### src/rtl/csr_loader.sv
// Builds a CSR image (values, column indices, row pointers) in three RAM write ports
// from a row-major stream of non-zero triplets.
module csr_loader #(
  parameter int unsigned ADDR_W = 14,
  parameter int unsigned DATA_W = 32,
  parameter int unsigned N_ROWS = 1024
) (
  input  logic              clk,
  input  logic              reset,
  input  logic              start,
  input  logic              in_valid,
  output logic              in_ready,
  input  logic [ADDR_W-1:0] in_row,
  input  logic [DATA_W-1:0] in_col,
  input  logic [DATA_W-1:0] in_val,
  input  logic              in_last,
  output logic              val_we,
  output logic [ADDR_W-1:0] val_addr,
  output logic [DATA_W-1:0] val_din,
  output logic              col_we,
  output logic [ADDR_W-1:0] col_addr,
  output logic [DATA_W-1:0] col_din,
  output logic              row_we,
  output logic [ADDR_W-1:0] row_addr,
  output logic [DATA_W-1:0] row_din,
  output logic [ADDR_W-1:0] nnz,
  output logic              busy,
  output logic              done,
  output logic              err
);

  typedef enum logic [2:0] {StIdle, StLoad, StFill, StDone, StErr} state_e;

  localparam logic [ADDR_W:0]   RowLast = (ADDR_W+1)'(N_ROWS);
  localparam logic [ADDR_W:0]   RowOne  = (ADDR_W+1)'(1);
  localparam logic [ADDR_W-1:0] NnzMax  = '1;
  localparam logic [ADDR_W-1:0] NnzOne  = ADDR_W'(1);

  state_e r_state, w_state_next;

  // next_row needs one extra bit: it reaches N_ROWS+1 after the terminating entry
  logic [ADDR_W:0]   r_next_row;
  logic [ADDR_W-1:0] r_nnz;

  logic              r_val_we, r_col_we, r_row_we;
  logic [ADDR_W-1:0] r_val_addr, r_col_addr, r_row_addr;
  logic [DATA_W-1:0] r_val_din, r_col_din, r_row_din;

  logic [ADDR_W:0] w_row;
  logic            w_bad_range, w_bad_order, w_catch_up, w_match, w_overflow;
  logic            w_accept, w_row_wr, w_start_ok;

  assign w_row       = {1'b0, in_row};
  assign w_bad_range = w_row >= RowLast;
  assign w_bad_order = (r_next_row != '0) && (w_row < (r_next_row - RowOne));
  assign w_catch_up  = in_valid && !w_bad_range && !w_bad_order && (w_row >= r_next_row);
  // Remaining legal case: in_row == next_row-1, the row currently being filled
  assign w_match     = in_valid && !w_bad_range && !w_bad_order && !w_catch_up;
  assign w_overflow  = w_match && (r_nnz == NnzMax);

  always_ff @(posedge clk or negedge reset) begin
    if (!reset) begin
      r_state <= StIdle;
    end else begin
      r_state <= w_state_next;
    end
  end

  always_comb begin
    w_state_next = r_state;
    unique case (r_state)
      StIdle, StErr: begin
        if (start) w_state_next = StLoad;
      end
      StLoad: begin
        if (in_valid && (w_bad_range || w_bad_order || w_overflow)) begin
          w_state_next = StErr;
        end else if (w_match && in_last) begin
          w_state_next = StFill;
        end
      end
      StFill: begin
        if (r_next_row == RowLast) w_state_next = StDone;
      end
      StDone:  w_state_next = StIdle;
      default: w_state_next = StIdle;
    endcase
  end

  always_comb begin
    in_ready   = 1'b0;
    w_accept   = 1'b0;
    w_row_wr   = 1'b0;
    w_start_ok = 1'b0;
    busy       = 1'b0;
    done       = 1'b0;
    err        = 1'b0;
    unique case (r_state)
      StIdle: w_start_ok = start;
      StLoad: begin
        busy     = 1'b1;
        in_ready = w_match;
        w_accept = w_match && !w_overflow;
        w_row_wr = w_catch_up;
      end
      StFill: begin
        busy     = 1'b1;
        w_row_wr = 1'b1;
      end
      StDone: begin
        busy = 1'b1;
        done = 1'b1;
      end
      StErr: begin
        err        = 1'b1;
        w_start_ok = start;
      end
      default: ;
    endcase
  end

  always_ff @(posedge clk or negedge reset) begin
    if (!reset) begin
      r_next_row <= '0;
      r_nnz      <= '0;
      r_val_we   <= 1'b0;
      r_val_addr <= '0;
      r_val_din  <= '0;
      r_col_we   <= 1'b0;
      r_col_addr <= '0;
      r_col_din  <= '0;
      r_row_we   <= 1'b0;
      r_row_addr <= '0;
      r_row_din  <= '0;
    end else begin
      r_val_we <= w_accept;
      r_col_we <= w_accept;
      r_row_we <= w_row_wr;
      if (w_start_ok) begin
        r_next_row <= '0;
        r_nnz      <= '0;
      end
      if (w_accept) begin
        r_val_addr <= r_nnz;
        r_val_din  <= in_val;
        r_col_addr <= r_nnz;
        r_col_din  <= in_col;
        r_nnz      <= r_nnz + NnzOne;
      end
      if (w_row_wr) begin
        r_row_addr <= r_next_row[ADDR_W-1:0];
        r_row_din  <= DATA_W'(r_nnz);
        r_next_row <= r_next_row + RowOne;
      end
    end
  end

  assign val_we   = r_val_we;
  assign val_addr = r_val_addr;
  assign val_din  = r_val_din;
  assign col_we   = r_col_we;
  assign col_addr = r_col_addr;
  assign col_din  = r_col_din;
  assign row_we   = r_row_we;
  assign row_addr = r_row_addr;
  assign row_din  = r_row_din;
  assign nnz      = r_nnz;

endmodule
### config.mk
export PLATFORM = ihp-sg13g2
export DESIGN_NAME = csr_loader
export DESIGN_NICKNAME = d
export VERILOG_FILES = /design/src/rtl/csr_loader.sv
export SDC_FILE = /design/constraint.sdc
export NUM_CORES = 1
export LEC_CHECK = 0
export ABC_AREA = 0
export BUFFER_PORTS_ARGS = -buffer_cell sg13g2_buf_4
export CORE_MARGIN = 35
export CORE_UTILIZATION = 47
export CTS_BUF_LIST = sg13g2_buf_4 sg13g2_buf_8
export DETAILED_ROUTE_END_ITERATION = 8
export PLACE_DENSITY_LB_ADDON = 0.2
export SYNTH_ARGS = -nofsm -noshare
export SYNTH_HDL_FRONTEND = slang
export SYNTH_SLANG_ARGS = --single-unit
### constraint.sdc
create_clock -name clk -period 2 [get_ports clk]
set_clock_uncertainty 0.2 [all_clocks]
set_input_delay 0.2 -clock clk [delete_from_list [all_inputs] [get_ports clk]]
set_output_delay 0.2 -clock clk [all_outputs]
set_load 0.05 [all_outputs]
### ihp-sg13g2_excerpts/config.mk
# Some lines of ihp-sg13g2/config.mk
# A value set with ?= is a default, which the design's own settings replace.
export DONT_USE_CELLS += \
sg13g2_lgcp_1 \
sg13g2_sighold \
sg13g2_slgcp_1 \
sg13g2_dfrbp_2
export MIN_ROUTING_LAYER    ?= Metal2
export MAX_ROUTING_LAYER    ?= Metal5
### ihp-sg13g2_excerpts/tech.lef
# Some lines of ihp-sg13g2/lef/sg13g2_tech.lef
LAYER Metal1
  TYPE ROUTING ;
  DIRECTION HORIZONTAL ;
  PITCH 0.42 ;
  WIDTH 0.16 ;
END Metal1
LAYER Metal2
  TYPE ROUTING ;
  DIRECTION VERTICAL ;
  PITCH 0.48 ;
  WIDTH 0.20 ;
END Metal2
LAYER Metal3
  TYPE ROUTING ;
  DIRECTION HORIZONTAL ;
  PITCH 0.42 ;
  WIDTH 0.20 ;
END Metal3
LAYER Metal4
  TYPE ROUTING ;
  DIRECTION VERTICAL ;
  PITCH 0.48 ;
  WIDTH 0.20 ;
END Metal4
LAYER Metal5
  TYPE ROUTING ;
  DIRECTION HORIZONTAL ;
  PITCH 0.42 ;
  WIDTH 0.20 ;
END Metal5
# Some lines of ihp-sg13g2/lef/sg13g2_stdcell.lef
SITE CoreSite
  CLASS CORE ;
  SIZE 0.48 BY 3.78 ;
END CoreSite
### ihp-sg13g2_excerpts/setRC.tcl
# Some lines of ihp-sg13g2/setRC.tcl
# kohm/um and pF/um, for estimates until the routed wires are extracted.
set_layer_rc -layer Metal2 -resistance 2.53519E-03 -capacitance 1.69121E-04
set_layer_rc -layer Metal3 -resistance 1.54329E-03 -capacitance 1.82832E-04
set_layer_rc -layer Metal4 -resistance 6.31424E-04 -capacitance 1.66454E-04
set_layer_rc -layer Metal5 -resistance 6.84051E-04 -capacitance 8.57431E-05
set_wire_rc -signal -resistance 2.07259E-03 -capacitance 1.73072E-04
set_wire_rc -clock -resistance 2.48603E-03 -capacitance 1.44812E-04
### ihp-sg13g2_excerpts/cells.lib
/* An excerpt, not the whole library; the values are those that the flow read. Cells: for some kinds
   of gate, the type with the most total area after synthesis. Some cells of the worst setup path
   after synthesis are included. Delay tables are given for some arcs of that path, cut to the rows
   and columns near its slews and loads. Further tables are examples, with their first few index
   points only. Everything else is left out. */
/* ihp-sg13g2/lib/sg13g2_stdcell_typ_1p20V_25C.lib */
library (sg13g2_stdcell_typ_1p20V_25C) {
  delay_model : table_lookup;
  capacitive_load_unit (1,pf);
  leakage_power_unit : "1pW";
  time_unit : "1ns";
  voltage_unit : "1V";
  nom_temperature : 25;
  nom_voltage : 1.2;
  operating_conditions (sg13g2_stdcell_typ_1p20V_25C) {
    process : 1;
    temperature : 25;
    voltage : 1.2;
  }
  power_lut_template (POWER_7x7ds1) {
    variable_1 : input_transition_time;
    variable_2 : total_output_net_capacitance;
  }
  lu_table_template (TIMING_DELAY_7x7ds1) {
    variable_1 : input_net_transition;
    variable_2 : total_output_net_capacitance;
  }
  power_lut_template (passive_POWER_7x1ds1) {
    variable_1 : input_transition_time;
  }
  cell (sg13g2_a21oi_2) {
    area : 14.5152;
    pin (Y) {
      direction : "output";
      function : "!((A1*A2)+B1)";
      max_capacitance : 0.6;
      timing () {
        related_pin : "A1";
        timing_sense : negative_unate;
        timing_type : combinational;
        cell_fall (TIMING_DELAY_7x7ds1) {
          index_1 ("0.0186, 0.0966");
          index_2 ("0.001, 0.0468");
          values ( \
            "0.0360945, 0.133629", \
            "0.0637239, 0.17566" \
          );
        }
      }
    }
    pin (A1) {
      direction : "input";
      capacitance : 0.00581304;
    }
    pin (A2) {
      direction : "input";
      capacitance : 0.00608028;
    }
    pin (B1) {
      direction : "input";
      capacitance : 0.00564011;
    }
  }
  cell (sg13g2_and4_1) {
    area : 14.5152;
    pin (X) {
      direction : "output";
      function : "(A*B*C*D)";
      max_capacitance : 0.3;
      timing () {
        related_pin : "B";
        timing_sense : positive_unate;
        timing_type : combinational;
        cell_rise (TIMING_DELAY_7x7ds1) {
          index_1 ("0.174, 0.3294");
          index_2 ("0.001, 0.0234, 0.039");
          values ( \
            "0.18056, 0.26552, 0.311143", \
            "0.217087, 0.304998, 0.350972" \
          );
        }
      }
    }
    pin (A) {
      direction : "input";
      capacitance : 0.00236977;
    }
    pin (B) {
      direction : "input";
      capacitance : 0.00249579;
    }
    pin (C) {
      direction : "input";
      capacitance : 0.00249119;
    }
    pin (D) {
      direction : "input";
      capacitance : 0.00249915;
    }
  }
  cell (sg13g2_buf_1) {
    area : 7.2576;
    cell_leakage_power : 110.317;
    pin (X) {
      direction : "output";
      function : "A";
      max_capacitance : 0.3;
    }
    pin (A) {
      direction : "input";
      capacitance : 0.00226339;
    }
  }
  cell (sg13g2_buf_8) {
    area : 23.5872;
    pin (X) {
      direction : "output";
      function : "A";
      max_capacitance : 2.4;
      timing () {
        related_pin : "A";
        timing_sense : positive_unate;
        timing_type : combinational;
        cell_rise (TIMING_DELAY_7x7ds1) {
          index_1 ("0.0186, 0.0966");
          index_2 ("0.001, 0.1872");
          values ( \
            "0.0558704, 0.128711", \
            "0.0936785, 0.167695" \
          );
        }
      }
    }
    pin (A) {
      direction : "input";
      capacitance : 0.00856578;
    }
  }
  cell (sg13g2_dfrbpq_1) {
    area : 48.9888;
    cell_leakage_power : 510.516;
    pin (Q) {
      direction : "output";
      function : "IQ";
      max_capacitance : 0.3;
      timing () {
        related_pin : "CLK";
        timing_sense : non_unate;
        timing_type : rising_edge;
        cell_fall (TIMING_DELAY_7x7ds1) {
          index_1 ("0.0186, 0.0966");
          index_2 ("0.001, 0.0234");
          values ( \
            "0.154285, 0.209118", \
            "0.191894, 0.246853" \
          );
        }
      }
    }
    pin (CLK) {
      direction : "input";
      capacitance : 0.00276968;
      internal_power () {
        rise_power (passive_POWER_7x1ds1) {
          index_1 ("0.0186, 0.0966, 0.174");
          values ( \
            "0.0110468, 0.0106605, 0.0106869" \
          );
        }
      }
    }
    pin (D) {
      direction : "input";
      capacitance : 0.00141962;
    }
    pin (RESET_B) {
      direction : "input";
      capacitance : 0.00508666;
    }
    ff (IQ,IQN) {
      clear : "RESET_B'";
      clocked_on : "CLK";
      next_state : "D";
    }
  }
  cell (sg13g2_mux2_1) {
    area : 18.144;
    cell_leakage_power : 246.339;
    pin (X) {
      direction : "output";
      function : "(!S*A0)+(S*A1)";
      max_capacitance : 0.3;
      internal_power () {
        related_pin : "S";
        rise_power (POWER_7x7ds1) {
          index_1 ("0.0186, 0.0966");
          index_2 ("0.001, 0.0234");
          values ( \
            "0.00907677, 0.00945737", \
            "0.00898543, 0.00934673" \
          );
        }
      }
    }
    pin (A0) {
      direction : "input";
      capacitance : 0.00278055;
    }
    pin (A1) {
      direction : "input";
      capacitance : 0.00288461;
    }
    pin (S) {
      direction : "input";
      capacitance : 0.00505031;
    }
  }
  cell (sg13g2_nand2_2) {
    area : 10.8864;
    pin (Y) {
      direction : "output";
      function : "!(A*B)";
      max_capacitance : 0.6;
      timing () {
        related_pin : "B";
        timing_sense : negative_unate;
        timing_type : combinational;
        cell_rise (TIMING_DELAY_7x7ds1) {
          index_1 ("0.0966, 0.174");
          index_2 ("0.001, 0.0468");
          values ( \
            "0.0487727, 0.133504", \
            "0.0611994, 0.168046" \
          );
        }
      }
    }
    pin (A) {
      direction : "input";
      capacitance : 0.00559162;
    }
    pin (B) {
      direction : "input";
      capacitance : 0.00571313;
    }
  }
  cell (sg13g2_nor3_1) {
    area : 9.072;
    pin (Y) {
      direction : "output";
      function : "!(A+B+C)";
      max_capacitance : 0.3;
      timing () {
        related_pin : "C";
        timing_sense : negative_unate;
        timing_type : combinational;
        cell_rise (TIMING_DELAY_7x7ds1) {
          index_1 ("0.0186, 0.0966, 0.174");
          index_2 ("0.039, 0.0648");
          values ( \
            "0.392517, 0.618077", \
            "0.42247, 0.648649", \
            "0.452484, 0.678887" \
          );
        }
      }
    }
    pin (A) {
      direction : "input";
      capacitance : 0.00301098;
    }
    pin (B) {
      direction : "input";
      capacitance : 0.00302226;
    }
    pin (C) {
      direction : "input";
      capacitance : 0.00289876;
    }
  }
  cell (sg13g2_o21ai_1) {
    area : 9.072;
    pin (Y) {
      direction : "output";
      function : "!((A1+A2)*B1)";
      max_capacitance : 0.3;
      timing () {
        related_pin : "A2";
        timing_sense : negative_unate;
        timing_type : combinational;
        cell_rise (TIMING_DELAY_7x7ds1) {
          index_1 ("0.0186, 0.0966");
          index_2 ("0.001, 0.0234, 0.039");
          values ( \
            "0.0584838, 0.216364, 0.323736", \
            "0.0878974, 0.251992, 0.359716" \
          );
        }
      }
    }
    pin (A1) {
      direction : "input";
      capacitance : 0.00337155;
    }
    pin (A2) {
      direction : "input";
      capacitance : 0.0033406;
    }
    pin (B1) {
      direction : "input";
      capacitance : 0.00320963;
    }
  }
}
Yosys cells after proc, flatten, opt, wreduce, memory -nomap -nowiden

Cells that the tools add are included.

Memory bits (read-only): 0
Memories kept: 0
Register bits after elaboration: 140
Bits in latches: 0
RAM bits: 0
Output and inout bits: 159
Input bits: 83
Word-level logic and storage cells: 63

Multiply operators: 0
$lt $le $gt $ge: 3
Bitwise logic cells: 0
Add/subtract/negate cells: 3
Mux-type cells: 16
Equality and inequality tests: 9
Shifts and indexed selects: 0
Div/mod/pow operators: 0
Reductions and logical operators: 22

Operator list:

| cell                                                  | number |
|---|---|
| two-way mux 15 bit                                    | 2 |
| two-way mux 14 bit                                    | 2 |
| adder 15 x 1 -> 15 bit, second input constant         | 1 |
| == test 15 x 11 -> 1 bit, second input constant       | 1 |
| >= comparator 14 x 15 -> 1 bit                        | 1 |
| less-than comparator 14 x 15 -> 1 bit                 | 1 |
| nonzero test 15 bit                                   | 1 |
| subtractor 15 x 1 -> 15 bit, second input constant    | 1 |
| adder 14 x 1 -> 14 bit, second input constant         | 1 |
| == test 14 bit, second input constant                 | 1 |
| >= comparator 14 x 11 -> 1 bit, second input constant | 1 |
| two-way mux 3 bit                                     | 4 |
| logical AND 1 bit                                     | 9 |
| case mux 3 bit (3 select lines)                       | 1 |
| == test 3 x 2 -> 1 bit, second input constant         | 2 |
| two-way mux 1 bit                                     | 6 |
| logical NOT 1 bit                                     | 4 |
| nonzero test 2 bit                                    | 2 |
| == test 3 x 1 -> 1 bit, second input constant         | 1 |
| == test 3 bit, second input constant                  | 1 |
| logical NOT 3 bit                                     | 1 |
| != test 3 bit, second input constant                  | 1 |
| AND reduction 3 bit                                   | 1 |
| OR reduction 3 bit                                    | 1 |
| 5 further kinds                                       | 6 |

Longest topological paths before layout

Depth in word-level cells: 13
Depth in mapped cells: 15
Mapped depth without buffers: 10

Worst setup path before layout

Ideal clock, no wire load.

Path type: flip-flop to flip-flop
Start point: reg r_next_row[1]
End point: reg r_nnz[13] (netlist: nnz[13])
Path buffers: 2
Cell stages (with the launch flop): 12
Clock period less this slack: 2.401 ns
Library setup time: 0.123 ns
Required time: 1.677 ns
Arrival: 2.078 ns
Setup slack: -0.401 ns
Path through: dfrbpq_1 > buf_8 > nor4_2 > and4_1 > buf_8 > a21oi_2 > o21ai_1 > nand4_1 > nand2_2 > nand2_2 > nor3_1 > a21o_1

Longest elaborated chain between the ends: 13
Elaborated cells on any way between the ends: 16
Those cells by class: 1 x add/sub; 2 x order compare; 2 x mux; 11 x reduce/logical

RTL lines:

| item                                                            | RTL line | RTL |
|---|---|---|
| start: declaration                                              | 42       | `logic [ADDR_W:0] r_next_row;` |
| start signal: assignment                                        | 153      | `r_next_row <= r_next_row + RowOne;` |
| subtractor 15 x 1 -> 15 bit                                     | 55       | `assign w_bad_order = (r_next_row != '0) && (w_row < (r_next_row - RowOne));` |
| less-than comparator 14 x 15 -> 1 bit                           | 55       |  |
| logical AND 1 bit                                               | 55       |  |
| logical NOT 1 bit                                               | 56, 58   |  |
| logical AND 1 bit                                               | 56, 58   |  |
| logical AND 1 bit                                               | 56       | `assign w_catch_up = in_valid && !w_bad_range && !w_bad_order && (w_row >= r_next_row);` |
| logical NOT 1 bit                                               | 58       | `assign w_match = in_valid && !w_bad_range && !w_bad_order && !w_catch_up;` |
| logical AND 1 bit *                                             | 58       |  |
| logical AND 1 bit                                               | 59       | `assign w_overflow = w_match && (r_nnz == NnzMax);` |
| logical NOT 1 bit                                               | 103      | `w_accept = w_match && !w_overflow;` |
| logical AND 1 bit *                                             | 103      |  |
| two-way mux 1 bit *                                             | 98       | `unique case (r_state)` |
| two-way mux 14 bit / nonzero test 2 bit (equally long branches) | --       |  |
| end signal: assignment                                          | 148      | `r_nnz <= r_nnz + NnzOne;` |
| end: declaration                                                | 43       | `logic [ADDR_W-1:0] r_nnz;` |

Every way passes the cells marked *; elsewhere a longest branch is shown, timed or not.
A chain may end at the register's enable or synchronous reset.

Final worst setup path

Start point: reg r_next_row[1]
End point: out in_ready

Longest elaborated chain between the ends: 9
Elaborated cells on any way between the ends: 11
Those cells by class: 1 x add/sub; 2 x order compare; 1 x mux; 7 x reduce/logical

RTL lines:

| item                                  | RTL line | RTL |
|---|---|---|
| subtractor 15 x 1 -> 15 bit           | 55       |  |
| less-than comparator 14 x 15 -> 1 bit | 55       |  |
| logical AND 1 bit                     | 55       |  |
| logical NOT 1 bit                     | 56, 58   |  |
| logical AND 1 bit                     | 56, 58   |  |
| logical AND 1 bit                     | 56       |  |
| logical NOT 1 bit                     | 58       |  |
| logical AND 1 bit *                   | 58       |  |
| two-way mux 1 bit *                   | 98       |  |
| end: declaration                      | 12       | `output logic in_ready,` |

Marked as above.

Cells and area after synthesis, for the excerpt's cell types

Cells by type:

| cell             | number | total area (µm²) |
|---|---|---|
| dfrbpq_1         | 140    | 6858.4 |
| mux2_1           | 104    | 1887.0 |
| buf_1            | 58     | 420.9 |
| o21ai_1          | 28     | 254.0 |
| buf_8            | 7      | 165.1 |
| nor3_1           | 14     | 127.0 |
| and4_1           | 3      | 43.5 |
| nand2_2          | 4      | 43.5 |
| a21oi_2          | 1      | 14.5 |
| other types (28) | 312    | 3114.8 |
| total            | 671    | 12928.9 |

Slew, load and delay along the worst setup path after synthesis

Ideal clock, no wire load.

Path type: flip-flop to flip-flop
Launch clock arrival: 0.0000 ns

Arc by arc:

| cell     | timing arc | edges        | slew at the input (ns) | fanout | load capacitance (pF) | arc delay (ns) |
|---|---|---|---|---|---|---|
| dfrbpq_1 | CLK -> Q   | rise -> fall | 0.0000                 | 1      | 0.0084                | 0.1635 |
| buf_8    | A -> X     | fall -> fall | 0.0358                 | 5      | 0.0172                | 0.0769 |
| nor4_2   | B -> Y     | fall -> rise | 0.0226                 | 7      | 0.0306                | 0.2852 |
| and4_1   | B -> X     | rise -> rise | 0.3127                 | 1      | 0.0087                | 0.2433 |
| buf_8    | A -> X     | rise -> rise | 0.0659                 | 4      | 0.0166                | 0.0850 |
| a21oi_2  | A1 -> Y    | rise -> fall | 0.0241                 | 1      | 0.0032                | 0.0427 |
| o21ai_1  | A2 -> Y    | fall -> rise | 0.0384                 | 1      | 0.0031                | 0.0809 |
| nand4_1  | B -> Y     | rise -> fall | 0.0721                 | 1      | 0.0055                | 0.1254 |
| nand2_2  | B -> Y     | fall -> rise | 0.1023                 | 3      | 0.0119                | 0.0703 |
| nand2_2  | A -> Y     | rise -> fall | 0.0525                 | 9      | 0.0254                | 0.0951 |
| nor3_1   | C -> Y     | fall -> rise | 0.0896                 | 3      | 0.0559                | 0.5675 |
| a21o_1   | A1 -> X    | rise -> rise | 0.7148                 | 1      | 0.0014                | 0.2424 |

Arrival: 2.0782 ns
Required time: 1.6772 ns
Setup slack: -0.4010 ns

==> metrics.txt <==
# TYPE chip_impl_metric gauge
chip_impl_metric{name="initial_core_util",unit="%"} 48.0
chip_impl_metric{name="worst_slack",unit="ns"} -0.204
chip_impl_info{name="crit_family",value="simple AND/OR/NAND/NOR gates"} 1
chip_impl_metric{name="netlist-cell-type-count",unit=""} 37
chip_impl_metric{name="leakage",unit="uW"} 0.662
chip_impl_metric{name="grt_usage",unit="%"} 8.53
chip_impl_metric{name="relSlewSlack",unit="%"} 89.5
chip_impl_metric{name="chipHeight",unit="um"} 236
chip_impl_metric{name="clkLatencyLatePin",unit="ns"} 0.31
chip_impl_metric{name="core_area",unit="um^2"} 26900
chip_impl_metric{name="die_width",unit="um"} 236
chip_impl_info{name="cell_by_cell_listing_of_the_critical_path",value="nor4_2 -> buf_8 -> and3_1 -> nor3_1 -> a21o_1 -> nor4_2 -> a21o_2 -> buf_2 -> nand2_2 -> nor3_2 -> buf_8"} 1
chip_impl_metric{name="drtIter0Drc",unit=""} 394
chip_impl_metric{name="h-tree-depth",unit=""} 5
chip_impl_metric{name="placement_rows",unit=""} 43
chip_impl_metric{name="maxSlewViolCount",unit=""} 0
chip_impl_metric{name="timing_hold_violations_final",unit=""} 0
chip_impl_metric{name="drv_fanout",unit=""} 1
chip_impl_info{name="setup_repair_after_global_routing_missed_its_margin",value="true"} 1
chip_impl_metric{name="fin_crit_sh",unit="%"} 110
chip_impl_info{name="tritoncts",value="done"} 1
chip_impl_metric{name="ir_drop",unit="V"} 0.0113
chip_impl_info{name="synth.top_cells.by_area",value="sg13g2_dfrbpq_1 53%, sg13g2_mux2_1 15%, sg13g2_buf_1 3.3%, sg13g2_a21o_1 2.7%, sg13g2_a21oi_1 2.3%"} 1
chip_impl_metric{name="synthesis.area",unit="um^2"} 12900
chip_impl_metric{name="place_hpwl",unit="um"} 27700
chip_impl_metric{name="number_of_antenna_violations_at_the_first_check_in_global_routing",unit=""} 0
chip_impl_metric{name="cp_data_arrival_time",unit="ns"} 1.80
chip_impl_metric{name="postSynthAreaPerCell",unit="um^2"} 19.3
chip_impl_metric{name="grt_pass1_wl",unit="um"} 52600
chip_impl_metric{name="utilization",unit="%"} 73.8
chip_impl_metric{name="tightest_slew",unit="ns"} 0.262
chip_impl_metric{name="drive_above_1_share",unit="%"} 32.5
chip_impl_metric{name="setup_violations",unit=""} 129
chip_impl_metric{name="clock-sinks",unit=""} 140
chip_impl_metric{name="crit_required",unit="ns"} 1.60
chip_impl_metric{name="insertedDiodeCount",unit=""} 0
chip_impl_info{name="min_path_type",value="primary input to flip-flop"} 1
chip_impl_metric{name="syn_inst",unit=""} 671
chip_impl_info{name="root_buffer",value="sg13g2_buf_8"} 1
chip_impl_metric{name="grt-ovfl-total",unit=""} 0
chip_impl_info{name="critPathSlowestCell",value="sg13g2_dfrbpq_2"} 1
chip_impl_metric{name="maxCapViolCount",unit=""} 0
chip_impl_metric{name="yosysWarnings",unit=""} 1
chip_impl_info{name="synth_flop_cell",value="sg13g2_dfrbpq_1"} 1
chip_impl_metric{name="design.portCount",unit=""} 242
chip_impl_info{name="largest_area_contributor_in_the_netlist",value="sg13g2_dfrbpq_1"} 1
chip_impl_metric{name="fp.dieArea",unit="um^2"} 55600
chip_impl_metric{name="synth.top_cell.area_share",unit="%"} 53.0
chip_impl_metric{name="fin_worst_hold_slack",unit="ns"} 0.0785
chip_impl_metric{name="finalCriticalPeriod",unit="ns"} 2.20
chip_impl_metric{name="detail_route.first_pass.iterations",unit=""} 4
chip_impl_metric{name="cts.path.max_buffers",unit=""} 3
chip_impl_metric{name="worst_path_largest_cell_delay",unit="ns"} 0.19
chip_impl_metric{name="layout.nets",unit=""} 1167
chip_impl_metric{name="grt_start_max_net_pins",unit=""} 17
chip_impl_metric{name="portBuffers",unit=""} 223
chip_impl_info{name="critical_path_class",value="flip-flop to output port"} 1
chip_impl_metric{name="critical_path_peak_fanout",unit=""} 8
chip_impl_metric{name="detailedPlace.worstSlack",unit="ns"} -0.0280
chip_impl_metric{name="share_of_the_yosys_chip_area_belonging_to_registers",unit="%"} 53.0
chip_impl_metric{name="register_clock_pin_slew_on_the_reported_worst_setup_and_hold_paths",unit="ns"} 0.03
chip_impl_metric{name="number_of_vias_in_the_routed_layout",unit=""} 6399
chip_impl_metric{name="drc",unit=""} 0
chip_impl_metric{name="routed_wirelength",unit="um"} 37300
chip_impl_metric{name="grt_pass1_vias",unit=""} 6637
chip_impl_metric{name="finalWeightedCongestion",unit=""} 0.601
chip_impl_metric{name="wire_per_inst",unit="um"} 34.1
chip_impl_metric{name="synth.ff_latch_count",unit=""} 140
chip_impl_metric{name="tapCellCount",unit=""} 0
chip_impl_metric{name="area_growth",unit="%"} 53.7
chip_impl_metric{name="worstPathBufferInverterCount",unit=""} 3
chip_impl_metric{name="detail-route-antenna-nets",unit=""} 0
chip_impl_metric{name="maxClockFrequency",unit="GHz"} 0.454
chip_impl_metric{name="cts_inserted_buffers",unit=""} 49
chip_impl_info{name="cp-end-kind",value="output port"} 1
chip_impl_info{name="worstSetupStartpointType",value="flip-flop"} 1
chip_impl_info{name="status",value="finished with violations"} 1
chip_impl_metric{name="cellPowerDensity",unit="nW/um^2"} 355
chip_impl_info{name="failed_checks",value="fanout limit, setup timing"} 1
chip_impl_metric{name="detail_route.vias_per_cell",unit=""} 5.84
==> synthesized netlist by cell type (2+ instances only) <==
library cell / instances
sg13g2_dfrbpq_1: 140
sg13g2_mux2_1: 104
sg13g2_buf_1: 58
sg13g2_a21oi_1: 33
sg13g2_nand2b_1: 32
sg13g2_nand2_1: 29
sg13g2_o21ai_1: 28
sg13g2_a21o_1: 27
sg13g2_nor2_1: 25
sg13g2_inv_1: 23
sg13g2_and2_1: 17
sg13g2_nand3_1: 15
sg13g2_a22oi_1: 14
sg13g2_buf_2: 14
sg13g2_nor2b_1: 14
sg13g2_nor3_1: 14
sg13g2_nand4_1: 11
sg13g2_nor4_1: 9
sg13g2_a221oi_1: 7
sg13g2_buf_8: 7
sg13g2_xnor2_1: 7
sg13g2_or2_1: 6
sg13g2_and3_1: 5
sg13g2_buf_4: 4
sg13g2_nand2_2: 4
sg13g2_or4_1: 4
sg13g2_and4_1: 3
sg13g2_buf_16: 3
sg13g2_xor2_1: 3
sg13g2_nand3b_1: 2
sg13g2_nor4_2: 2
sg13g2_or3_1: 2
==> area by class of cell <==
cell class,count,area [um^2]
flip-flops and latches,140,6870
clock inverters,13,70.8
repair buffers,431,6430
clock buffers,49,1160
inverters,24,138
tie cells,18,131
multi-input cells,420,5070
fillers,1059,7050
==> state kept, by name, summed over array words and instances (netlist names) <==
name / flops
nnz: 14
row_we: 1
col_we: 1
row_addr: 14
row_din: 14
r_state: 3
val_din: 32
col_addr: 14
col_din: 32
r_next_row: 15
==> power breakdown <==
part / total, uW / switching (uW) / internal (uW)
Clock: 2740 / 932 / 1810
Sequential: 3830 / 17.3 / 3810
Combinational: 483 / 239 / 244
==> cells by family after synthesis <==
| group | synth area share (%) |
|---|---|
| simple gates | 14.0 |
| compound gates | 9.12 |
| other cells | 0.0561 |
| mux | 14.6 |
| flops | 53.0 |
| buf+inv | 8.04 |
| xor+xnor | 1.12 |
==> worst register-to-register path: stages (launching register included) <==
cell	delay, ns
sg13g2_dfrbpq_2	0.19
sg13g2_nor4_2	0.17
sg13g2_buf_8	0.13
sg13g2_and3_1	0.12
sg13g2_nor3_1	0.05
sg13g2_a21o_1	0.13
sg13g2_nor4_2	0.14
sg13g2_a21o_2	0.15
sg13g2_buf_1	0.09
sg13g2_nand4_1	0.16
sg13g2_buf_8	0.14
sg13g2_buf_8	0.09
sg13g2_buf_16	0.08
sg13g2_buf_16	0.08
sg13g2_mux2_1	0.15
==> timing repair <==
item,4_1_cts,5_1_grt
hold buffers,67,0
setup buffers,17,10
cloned,0,0
setup endpoints to repair,76,140
hold endpoints to repair,69,0
gates resized for setup,52,36
pin swaps,12,19
==> path summary, 6_finish.rpt <==
kind,depth (start not counted),to,slack [ns],startpoint
setup / recovery,11,in_ready,-0.20,r_next_row[1]
hold / removal,5,r_state[1],0.08,in_last
setup reg to reg,14,val_din[19],-0.19,r_next_row[1]
hold reg to reg,2,row_addr[10],0.10,row_addr[10]
max in group asynchronous,5,val_din[7],0.70,reset
min in group asynchronous,2,val_din[0],0.29,reset
==> cells in the final DEF, fill, tap and decap left out, types with 7 or more instances in the layout <==
master | Yosys | layout
sg13g2_buf_4 | 4 | 226
sg13g2_dfrbpq_1 | 140 | 134
sg13g2_mux2_1 | 104 | 104
sg13g2_buf_1 | 58 | 84
sg13g2_buf_8 | 7 | 70
sg13g2_dlygate4sd3_1 | 0 | 67
sg13g2_inv_1 | 23 | 35
sg13g2_nand2b_1 | 32 | 32
sg13g2_a21oi_1 | 33 | 30
sg13g2_nand2_1 | 29 | 28
sg13g2_o21ai_1 | 28 | 28
sg13g2_a21o_1 | 27 | 27
sg13g2_nor2_1 | 25 | 23
sg13g2_tielo | 1 | 18
sg13g2_buf_16 | 3 | 18
sg13g2_and2_1 | 17 | 16
sg13g2_nand3_1 | 15 | 15
sg13g2_buf_2 | 14 | 15
sg13g2_nor2b_1 | 14 | 14
sg13g2_a22oi_1 | 14 | 14
sg13g2_nor3_1 | 14 | 13
sg13g2_nand4_1 | 11 | 11
sg13g2_nor4_1 | 9 | 8
sg13g2_xnor2_1 | 7 | 7
sg13g2_a221oi_1 | 7 | 7
==> per-layer routing <==
metal / track usage (%) / routed length [um] / vias to the layer above
Metal1: - / - / 3247
Metal2: 22.0 / 20400 / 3011
Metal3: 13.0 / 16000 / 141
Metal4: 0.0391 / 876 / 0
Metal5: 0 / 0 / -
==> per-stage QoR <==
step                TNS [ns]  cells  total power (uW)  instance area (um^2)
detailed placement    -0.392    940              4240                 16400
global route          -25.80   1095              7240                 19900
CTS                    -5.91   1086              7050                 19500
finish                -13.83   1095              7060                 19900
floorplan              -1.39    688              4030                 13100
global placement           0    940              4230                 16400
Power figures use the tool's default switching activity.
